===== config.mk =====
export PLATFORM = asap7
export DESIGN_NAME = mem_bus_responder
export DESIGN_NICKNAME = d
export VERILOG_FILES = /design/src/rtl/mem_bus_responder.sv
export SDC_FILE = /design/constraint.sdc
export NUM_CORES = 2
export LEC_CHECK = 0
export BUFFER_PORTS_ARGS = -buffer_cell BUFx2_ASAP7_75t_R
export CORE_ASPECT_RATIO = 0.75
export CORE_MARGIN = 1
export CORE_UTILIZATION = 45
export CORNER = TC
export DETAILED_ROUTE_END_ITERATION = 8
export PLACE_DENSITY_LB_ADDON = 0.05
export SLEW_MARGIN = 10
export SYNTH_ARGS = -nofsm -noshare
export SYNTH_HDL_FRONTEND = slang
export SYNTH_SLANG_ARGS = --single-unit
export TNS_END_PERCENT = 100

===== constraint.sdc =====
# times in ps, capacitances in fF
create_clock -name clk -period 520 [get_ports clk]
set_input_delay 0 -clock clk [delete_from_list [all_inputs] [get_ports clk]]
set_output_delay 0 -clock clk [all_outputs]
set_load 1 [all_outputs]

===== src/rtl/mem_bus_responder.sv =====
// Byte-addressed memory slave for a CPU MAR/MDR bus: captures one request,
// inserts WAIT_STATES wait cycles, performs a byte or little-endian word access.
module mem_bus_responder #(
    parameter int unsigned ADDR_W      = 8,
    parameter int unsigned WAIT_STATES = 2
) (
    input  logic        clk,
    input  logic        rst_n,
    input  logic [15:0] abus,
    input  logic [15:0] dbus_in,
    input  logic        mrd,
    input  logic        mwr,
    input  logic        w_b,
    output logic [15:0] dbus_out,
    output logic        dbus_oe,
    output logic        rdy,
    output logic        err
);
    localparam int unsigned DEPTH = 2 ** ADDR_W;
    localparam int unsigned CNT_W = 4;

    typedef enum logic [1:0] {
        ST_IDLE,
        ST_WAIT,
        ST_ACCESS,
        ST_DONE
    } state_t;

    state_t            r_state;
    logic [CNT_W-1:0]  r_cnt;
    logic [ADDR_W-1:0] r_addr;
    logic [15:0]       r_wdata;
    logic              r_word;
    logic              r_is_rd;
    logic [7:0]        r_mem [DEPTH];

    logic [ADDR_W-1:0] w_addr_hi;
    logic              w_start;
    logic              w_illegal;
    logic              w_do_write;
    logic [15:0]       w_rdata;
    logic              w_unused_abus;

    // Upper byte of a word access wraps to the bottom of storage.
    assign w_addr_hi     = r_addr + ADDR_W'(1);
    assign w_start       = mrd ^ mwr;
    assign w_illegal     = mrd & mwr;
    assign w_do_write    = (r_state == ST_ACCESS) && !r_is_rd;
    assign w_rdata       = {(r_word ? r_mem[w_addr_hi] : 8'h00), r_mem[r_addr]};
    assign w_unused_abus = ^abus;

    always_ff @(posedge clk) begin
        if (!rst_n) begin
            r_state  <= ST_IDLE;
            r_cnt    <= '0;
            rdy      <= 1'b0;
            err      <= 1'b0;
            dbus_oe  <= 1'b0;
            dbus_out <= 16'h0000;
        end else begin
            case (r_state)
                ST_IDLE: begin
                    if (w_start) begin
                        r_addr  <= abus[ADDR_W-1:0];
                        r_wdata <= dbus_in;
                        r_word  <= w_b;
                        r_is_rd <= mrd;
                        r_cnt   <= CNT_W'(WAIT_STATES);
                        r_state <= (WAIT_STATES == 0) ? ST_ACCESS : ST_WAIT;
                    end else if (w_illegal) begin
                        r_state <= ST_DONE;
                        rdy     <= 1'b1;
                        err     <= 1'b1;
                        dbus_oe <= 1'b0;
                    end
                end
                ST_WAIT: begin
                    r_cnt <= r_cnt - CNT_W'(1);
                    if (r_cnt == CNT_W'(1)) begin
                        r_state <= ST_ACCESS;
                    end
                end
                ST_ACCESS: begin
                    rdy     <= 1'b1;
                    dbus_oe <= r_is_rd;
                    if (r_is_rd) begin
                        dbus_out <= w_rdata;
                    end
                    r_state <= ST_DONE;
                end
                ST_DONE: begin
                    // Held strobes keep us here so one handshake is one access.
                    if (!mrd && !mwr) begin
                        r_state <= ST_IDLE;
                        rdy     <= 1'b0;
                        err     <= 1'b0;
                        dbus_oe <= 1'b0;
                    end
                end
                default: r_state <= ST_IDLE;
            endcase
        end
    end

    // Storage has no reset; a reset on the access edge suppresses the write.
    always_ff @(posedge clk) begin
        if (rst_n && w_do_write) begin
            r_mem[r_addr] <= r_wdata[7:0];
            if (r_word) begin
                r_mem[w_addr_hi] <= r_wdata[15:8];
            end
        end
    end

endmodule


Word-level counts from Yosys, hierarchy flattened
Memory sizes are Yosys's and may differ from the RTL's. A register that Yosys moved wholly into a read port is not among the register bits.
Index checks and enable logic that the tools add are counted.
W data, S select, Z words.

storage, ports and cells
  memories = 1
  memory bits (writable) = 2048
  output and inout bits = 19
  input port bits = 37
  word-level logic and storage cells = 63
  register bits after elaboration = 51

memories
  memory  depth  width  rd ports  clocked after Yosys merged registers in  wr ports  line  RTL
  r_mem   256    8      2         1                                        2         35    logic [7:0] r_mem [DEPTH];

cells by class
  muxes and demuxes = 21
  equality and inequality tests = 10
  add/sub/neg operators = 2
  bitwise gates (word level) = 2
  reduce and logical (&&, ||, !) cells = 17

operator list
  kind                   count
  $mux W1                10
  $ne A2 B2 Y1 const B   5
  $add A8 B1 Y8 const B  1
  $mux W2                4
  $mux W8                1
  $pmux W2 S4            1
  $pmux W4 S2            1
  $reduce_and A4 Y1      2
  $pmux W1 S3            2
  $reduce_and A3 Y1      2
  $eq A2 B2 Y1 const B   2
  $eq A4 B1 Y1 const B   1
  $logic_not A1 Y1       4
  $mux W4                1
  $reduce_and A2 Y1      2
  $reduce_bool A2 Y1     2
  $sub A4 B1 Y4 const B  1
  $logic_and A1 B1 Y1    3
  $ne A3 B3 Y1 const B   1
  $reduce_bool A3 Y1     1
  $eq A2 B1 Y1 const B   1
  $logic_not A2 Y1       1
  $pmux W1 S2            1
  $and A1 B1 Y1          1
  $xor A1 B1 Y1          1

Depth between registers and ports, before layout
  word-level depth = 5
  gate-level depth with buffers = 14
  mapped depth without buffers = 8

Least setup slack after synthesis
No wires, ideal clock.

  path kind = register to register
  start = reg r_addr[0]
  end = mem r_mem[162][5]
  path buffers = 5
  arrival = 393.0 ps
  setup slack = 105.4 ps
  period minus slack after synthesis = 414.6 ps
  data required time = 498.4 ps
  cell stages (with the launch flop) = 12
  library setup time = 21.6 ps
  cell sequence = DFFHQNx1 BUFx3 OR4x1 BUFx6f OR4x1 XNOR2x2 OR3x1 BUFx3 BUFx3 BUFx3 OA33x2 OAI21x1

RTL lines
  element                   line  RTL
  start: declaration        31    logic [ADDR_W-1:0] r_addr;
  start signal: assignment  64    r_addr <= abus[ADDR_W-1:0];
  end: declaration          35

Worst setup path in the final report
  start = reg r_addr[0]
  end = reg dbus_out[13]

between the ends
  word-level cells in the longest chain between the ends = 3

RTL lines
  element                 line  RTL
  $add A8 B1 Y8           45    assign w_addr_hi = r_addr + ADDR_W'(1);
  $mem_v2 Z256 W8         n/a
  $mux W8                 49    assign w_rdata = {(r_word ? r_mem[w_addr_hi] : 8'h00), r_mem[r_addr]};
  end signal: assignment  87    dbus_out <= w_rdata;
  end: declaration        14    output logic [15:0] dbus_out,

No other way between the ends.
A chain may end at the register's enable or synchronous reset.

==> results list <==
- Status: finished, violations left
- The final reports fail on slew limit, setup timing.
- Once the floorplan was initialized, standard cells occupied 45.1% of the core.
* Antenna diode instance count: 0
- Count of final hold-check violations: 0
- M3 wire len: 34700 µm
- After floorplanning, the core was sized to cover 4330 µm².
- The worst setup path is captured at a flop.
- Fin area: 2060 µm²
- Via count of the first global-routing pass: 141000
- Total number of yosys warnings: 2
- Worst Reg-to-Reg Cells: 9
- Placement row count: 211
- The routed design could run at a clock period as short as 558 ps.
- Of the total power, combinational logic draws 49.7%.
* Clock skew: 19.7 ps
- Max-cap violations in this run came to 0.
* Count of state elements after synthesis: 2099
* Routability-driven placement congestion ratio: 0.650
- The first TritonRoute pass finished after 5 iterations.
- In this run the static leakage power is 2070 nW.
* Number of cells on the worst hold path: 10
- Reg2reg setup slack: -38 ps
- M4 Wirelength: 15400 µm
- # port buffers: 47
- Sequential elements use 31.3% of the synthesized area.
- Once layout is complete, the utilization of the core stands at 47.6%.
- Synthesis produced 16000 cells.
- Reg-to-reg endpoint: dbus_out[13]$_SDFFE_PN0P_
- The critical path is of the flop to flop type.
- The H-tree generated during clock tree synthesis spans 3 levels.
* Worst Setup Slack post-DPL: -17.7 ps
* Critical-path maximum fanout: 108
- DRC viols: 0
- Vias post-DR: 176000
* Ratio of cells with drive above 1 in the final layout: 32.9%
- First-pass GRT wire length: 106000 µm
* Number of vias per cell after detailed routing: 10.7
- Number of DRC markers after the initial detailed-route iteration: 5533
* Highest routing layer actually used: M7
- After global routing the overflow that remains totals 0.
- Int Pwr: 11.9 mW
* Required time at the worst-slack endpoint: 650 ps
- In this run the tightest slew margin relative to its limit is -4.84%.
- After detailed routing, the average wire length per cell comes to 4.89 µm.
- Of the total power, the share spent switching nets is 41.7%.
- After detailed routing, the wire length on M2 is 27000 µm.
* DRT antenna net count: 0
* Synthesized area per cell: 0.122 µm²
* FMAX: 1.79 GHz
* Part of the total power dissipated in sequential elements: 26.4%
- The path class of the tightest hold or removal check is primary input to flop.
- The worst path uses 107% of the clock period.
- Areal power density over the cells: 9890 nW/µm²
- Relative to the synthesized area, the layout overhead comes to 5.47%.
- Horizontal extent of the die: 78.1 µm
- The clock passes through at most 4 buffers.
- Syn nets: 16000
- Launching element type of the critical path: flop
- Entering global routing, the biggest net connects 120 pins.
- Count of endpoints failing setup in the final report: 105
* Worst Hold Launch: abus[2]
* Setup repair after global routing missed its margin: true
- In this run, the clock network consumes 23.9% of the power.
* Slowest cell delay on critical path: 104 ps
- For this run, the post-layout net count is 15700.
- Summed over all nets, the switching power comes to 8.50 mW.
* Sum of negative setup slack: -612 ps
- The startpoint identified for the worst register-to-register timing path is r_addr[0]$_DFFE_PP_.
- The number of slew-limit violations in the final report came to 20.
* End point of the most critical hold path: r_addr[2]$_DFFE_PP_
- Post-synth cell types: 46
- The die covers 4620 µm².
- Final Routed Wirelength: 80500 µm
- 56 I/O pins were placed.
* Cell area reported after detailed placement: 1950 µm²
- Slew @ Worst Pin: 336 ps
* Peak supply drop: 5.99 mV
- The synthesized netlist occupies a cell area of 1960 µm².
- Aggregate global-route resource usage: 19.5%
- TritonCTS created 124 clock buffers.
- TritonCTS clock tree: done
* Clock-pin slew on the worst setup and hold paths: 21 ps
* Sequence of cells on the critical path: BUFx6f > BUFx24 > OA211x2 > OR3x1 > AO33x2 > OR4x1 > OA31x2 > OA31x2 > OA211x2
- Library cell contributing the largest single delay on the critical path: OA211x2_ASAP7_75t_R
- STA puts the critical path data arrival time at 688 ps.
- Count of clock tree sinks: 2099
- Final Worst Setup Slack: -38.1 ps
* Die height: 59.1 µm
- The clock reaches the later pin of the worst-skew pair after 143 ps.
* Clk Tree Root Cell: BUFx16f_ASAP7_75t_R
* Half-perimeter wire length after placement: 54100 µm
==> how the worst max path moves through the flow <==
| stage | endpoint | startpoint | slack (ps) |
|---|---|---|---|
| 6_report | dbus_out[13]$_SDFFE_PN0P_ | r_addr[0]$_DFFE_PP_ | -38 |
| 5_1_grt | dbus_out[12]$_SDFFE_PN0P_ | r_addr[1]$_DFFE_PP_ | -22 |
| 3_3_place_gp | dbus_out[12]$_SDFFE_PN0P_ | r_addr[1]$_DFFE_PP_ | -14 |
| 4_1_cts | dbus_out[12]$_SDFFE_PN0P_ | r_addr[1]$_DFFE_PP_ | -7 |
| 2_1_floorplan | r_mem[162][5]$_DFFE_PP_ | r_addr[0]$_DFFE_PP_ | 105 |
| 3_5_place_dp | dbus_out[12]$_SDFFE_PN0P_ | r_addr[1]$_DFFE_PP_ | -18 |
==> cells by family (layout without fill, tap and decap cells) <==
logic type	after synthesis	count (layout)	share of synthesized area [%]
AOI/OAI and AO/OA	7131	7131	43.3
buffers and inverters	3635	3386	11.2
and+or+nand+nor	3092	3098	14.1
DFF	2099	2099	31.3
xor gates and xnor gates	10	11	0.0835
==> critical path, delay by kind of cell, from the launching register on <==
| family | cells | cell delay [ps] |
|---|---|---|
| AOI/OAI and AO/OA | 5 | 248 |
| buffers and inverters | 2 | 60 |
| and+or+nand+nor | 2 | 75 |
| DFF | 1 | 78 |
==> cells in the final DEF (no fill, tap or decap), types with 21 or more instances in the layout <==
| master | Yosys | layout |
|---|---|---|
| BUFx6f_ASAP7_75t_R | 37 | 302 |
| BUFx16f_ASAP7_75t_R | 0 | 22 |
| OAI22x1_ASAP7_75t_R | 1311 | 1311 |
| AOI21x1_ASAP7_75t_R | 116 | 116 |
| BUFx4f_ASAP7_75t_R | 8 | 40 |
| OA22x2_ASAP7_75t_R | 97 | 97 |
| BUFx12f_ASAP7_75t_R | 0 | 28 |
| OR4x1_ASAP7_75t_R | 41 | 40 |
| BUFx2_ASAP7_75t_R | 1714 | 322 |
| DFFHQNx1_ASAP7_75t_R | 2099 | 2077 |
| NOR2x1_ASAP7_75t_R | 60 | 59 |
| AND2x2_ASAP7_75t_R | 235 | 233 |
| BUFx24_ASAP7_75t_R | 0 | 140 |
| DFFHQNx3_ASAP7_75t_R | 0 | 21 |
| AO32x1_ASAP7_75t_R | 76 | 75 |
| INVx1_ASAP7_75t_R | 1738 | 1733 |
| OR3x1_ASAP7_75t_R | 754 | 723 |
| AOI211x1_ASAP7_75t_R | 77 | 77 |
| OA21x2_ASAP7_75t_R | 316 | 316 |
| AND3x1_ASAP7_75t_R | 148 | 146 |
| NAND2x1_ASAP7_75t_R | 1645 | 1637 |
| OA211x2_ASAP7_75t_R | 1875 | 1875 |
| OAI21x1_ASAP7_75t_R | 777 | 777 |
| AO21x1_ASAP7_75t_R | 1734 | 1732 |
| BUFx10_ASAP7_75t_R | 0 | 62 |
| OR3x2_ASAP7_75t_R | 4 | 39 |
| BUFx3_ASAP7_75t_R | 137 | 685 |
| AO33x2_ASAP7_75t_R | 32 | 32 |
| OA33x2_ASAP7_75t_R | 673 | 673 |
| AND2x4_ASAP7_75t_R | 71 | 73 |
| OR2x2_ASAP7_75t_R | 96 | 92 |
==> through the flow <==
step	total power [mW]	hold WS [ps]	instances
detailed placement	15.0	24.3	15900
floorplan	12.5	8.20	16000
finish	20.4	28.4	16500
global route	20.6	19.9	16500
global placement	15.0	24.1	15900
CTS	19.8	0.00690	16400
==> final cells by class <==
class                      instances  area [µm²]
fill                           21500        2270
multi-input combinational      10200        1130
sequential                      2099         613
timing repair buffer            1419         154
inverter                        1739        76.3
clock buffer                     193        68.0
tap                              741        21.6
clock inverter                    35        3.53
==> layer usage <==
| layer | track usage, % | up-vias |
|---|---|---|
| M7 | 0.207 | - |
| M6 | 0.454 | 26 |
| M5 | 4.61 | 107 |
| M4 | 12.3 | 1703 |
| M3 | 35.5 | 18600 |
| M2 | 43.7 | 97700 |
| M1 | - | 57600 |
==> cells in the mapped netlist (all sizes together) <==
| cell | instances | area share [%] |
|---|---|---|
| AND2 | 306 | 1.6 |
| AND3 | 148 | 0.66 |
| AND4 | 14 | 0.073 |
| AND5 | 1 | 0.0060 |
| AO21 | 1734 | 7.8 |
| AO211 | 1 | 0.012 |
| AO22 | 4 | 0.027 |
| AO221 | 14 | 0.10 |
| AO222 | 2 | 0.018 |
| AO31 | 4 | 0.048 |
| AO32 | 76 | 0.45 |
| AO33 | 32 | 0.24 |
| AOI21 | 116 | 0.69 |
| AOI211 | 77 | 0.69 |
| AOI22 | 1 | 0.0075 |
| AOI221 | 2 | 0.021 |
| BUF | 1896 | 7.3 |
| DFFHQN | 2099 | 31 |
| INV | 1739 | 3.9 |
| NAND2 | 1649 | 7.4 |
| NAND3 | 1 | 0.0082 |
| NOR2 | 60 | 0.27 |
| NOR3 | 6 | 0.049 |
| OA21 | 316 | 1.6 |
| OA211 | 1875 | 11 |
| OA22 | 97 | 0.72 |
| OA221 | 1 | 0.012 |
| OA222 | 4 | 0.036 |
| OA31 | 14 | 0.16 |
| OA33 | 673 | 5.0 |
| OAI21 | 777 | 4.6 |
| OAI22 | 1311 | 9.8 |
| OR2 | 96 | 0.43 |
| OR3 | 758 | 3.4 |
| OR4 | 41 | 0.21 |
| OR5 | 12 | 0.072 |
| XNOR2 | 9 | 0.075 |
| XOR2 | 1 | 0.0082 |
==> registers in the layout (all words and copies together), names as in the netlist <==
| register | flops |
|---|---|
| r_cnt | 4 |
| r_word | 1 |
| r_mem | 2048 |
| r_wdata | 16 |
| dbus_out | 16 |
| rdy | 1 |
| r_is_rd | 1 |
| err | 1 |
| r_state | 2 |
| r_addr | 8 |
| dbus_oe | 1 |
==> power groups by stage <==
stage / registers (mW) / clock network [mW] / logic (mW)
5_1_grt: 5.39 / 4.99 / 10.2
2_1_floorplan: 5.32 / 0 / 7.23
3_3_place_gp: 5.57 / 0 / 9.43
4_1_cts: 5.41 / 4.84 / 9.57
3_5_place_dp: 5.57 / 0 / 9.45
6_report: 5.39 / 4.87 / 10.1
==> repair_timing <==
action,CTS,global route
setup endpoints to repair,100,663
endpoints found under the hold margin,51,0
gates cloned,0,26
resized for setup,34,154
hold buffers,269,0
setup buffers,3,76
pin swaps,5,72
Power figures use the tool's default switching activity.
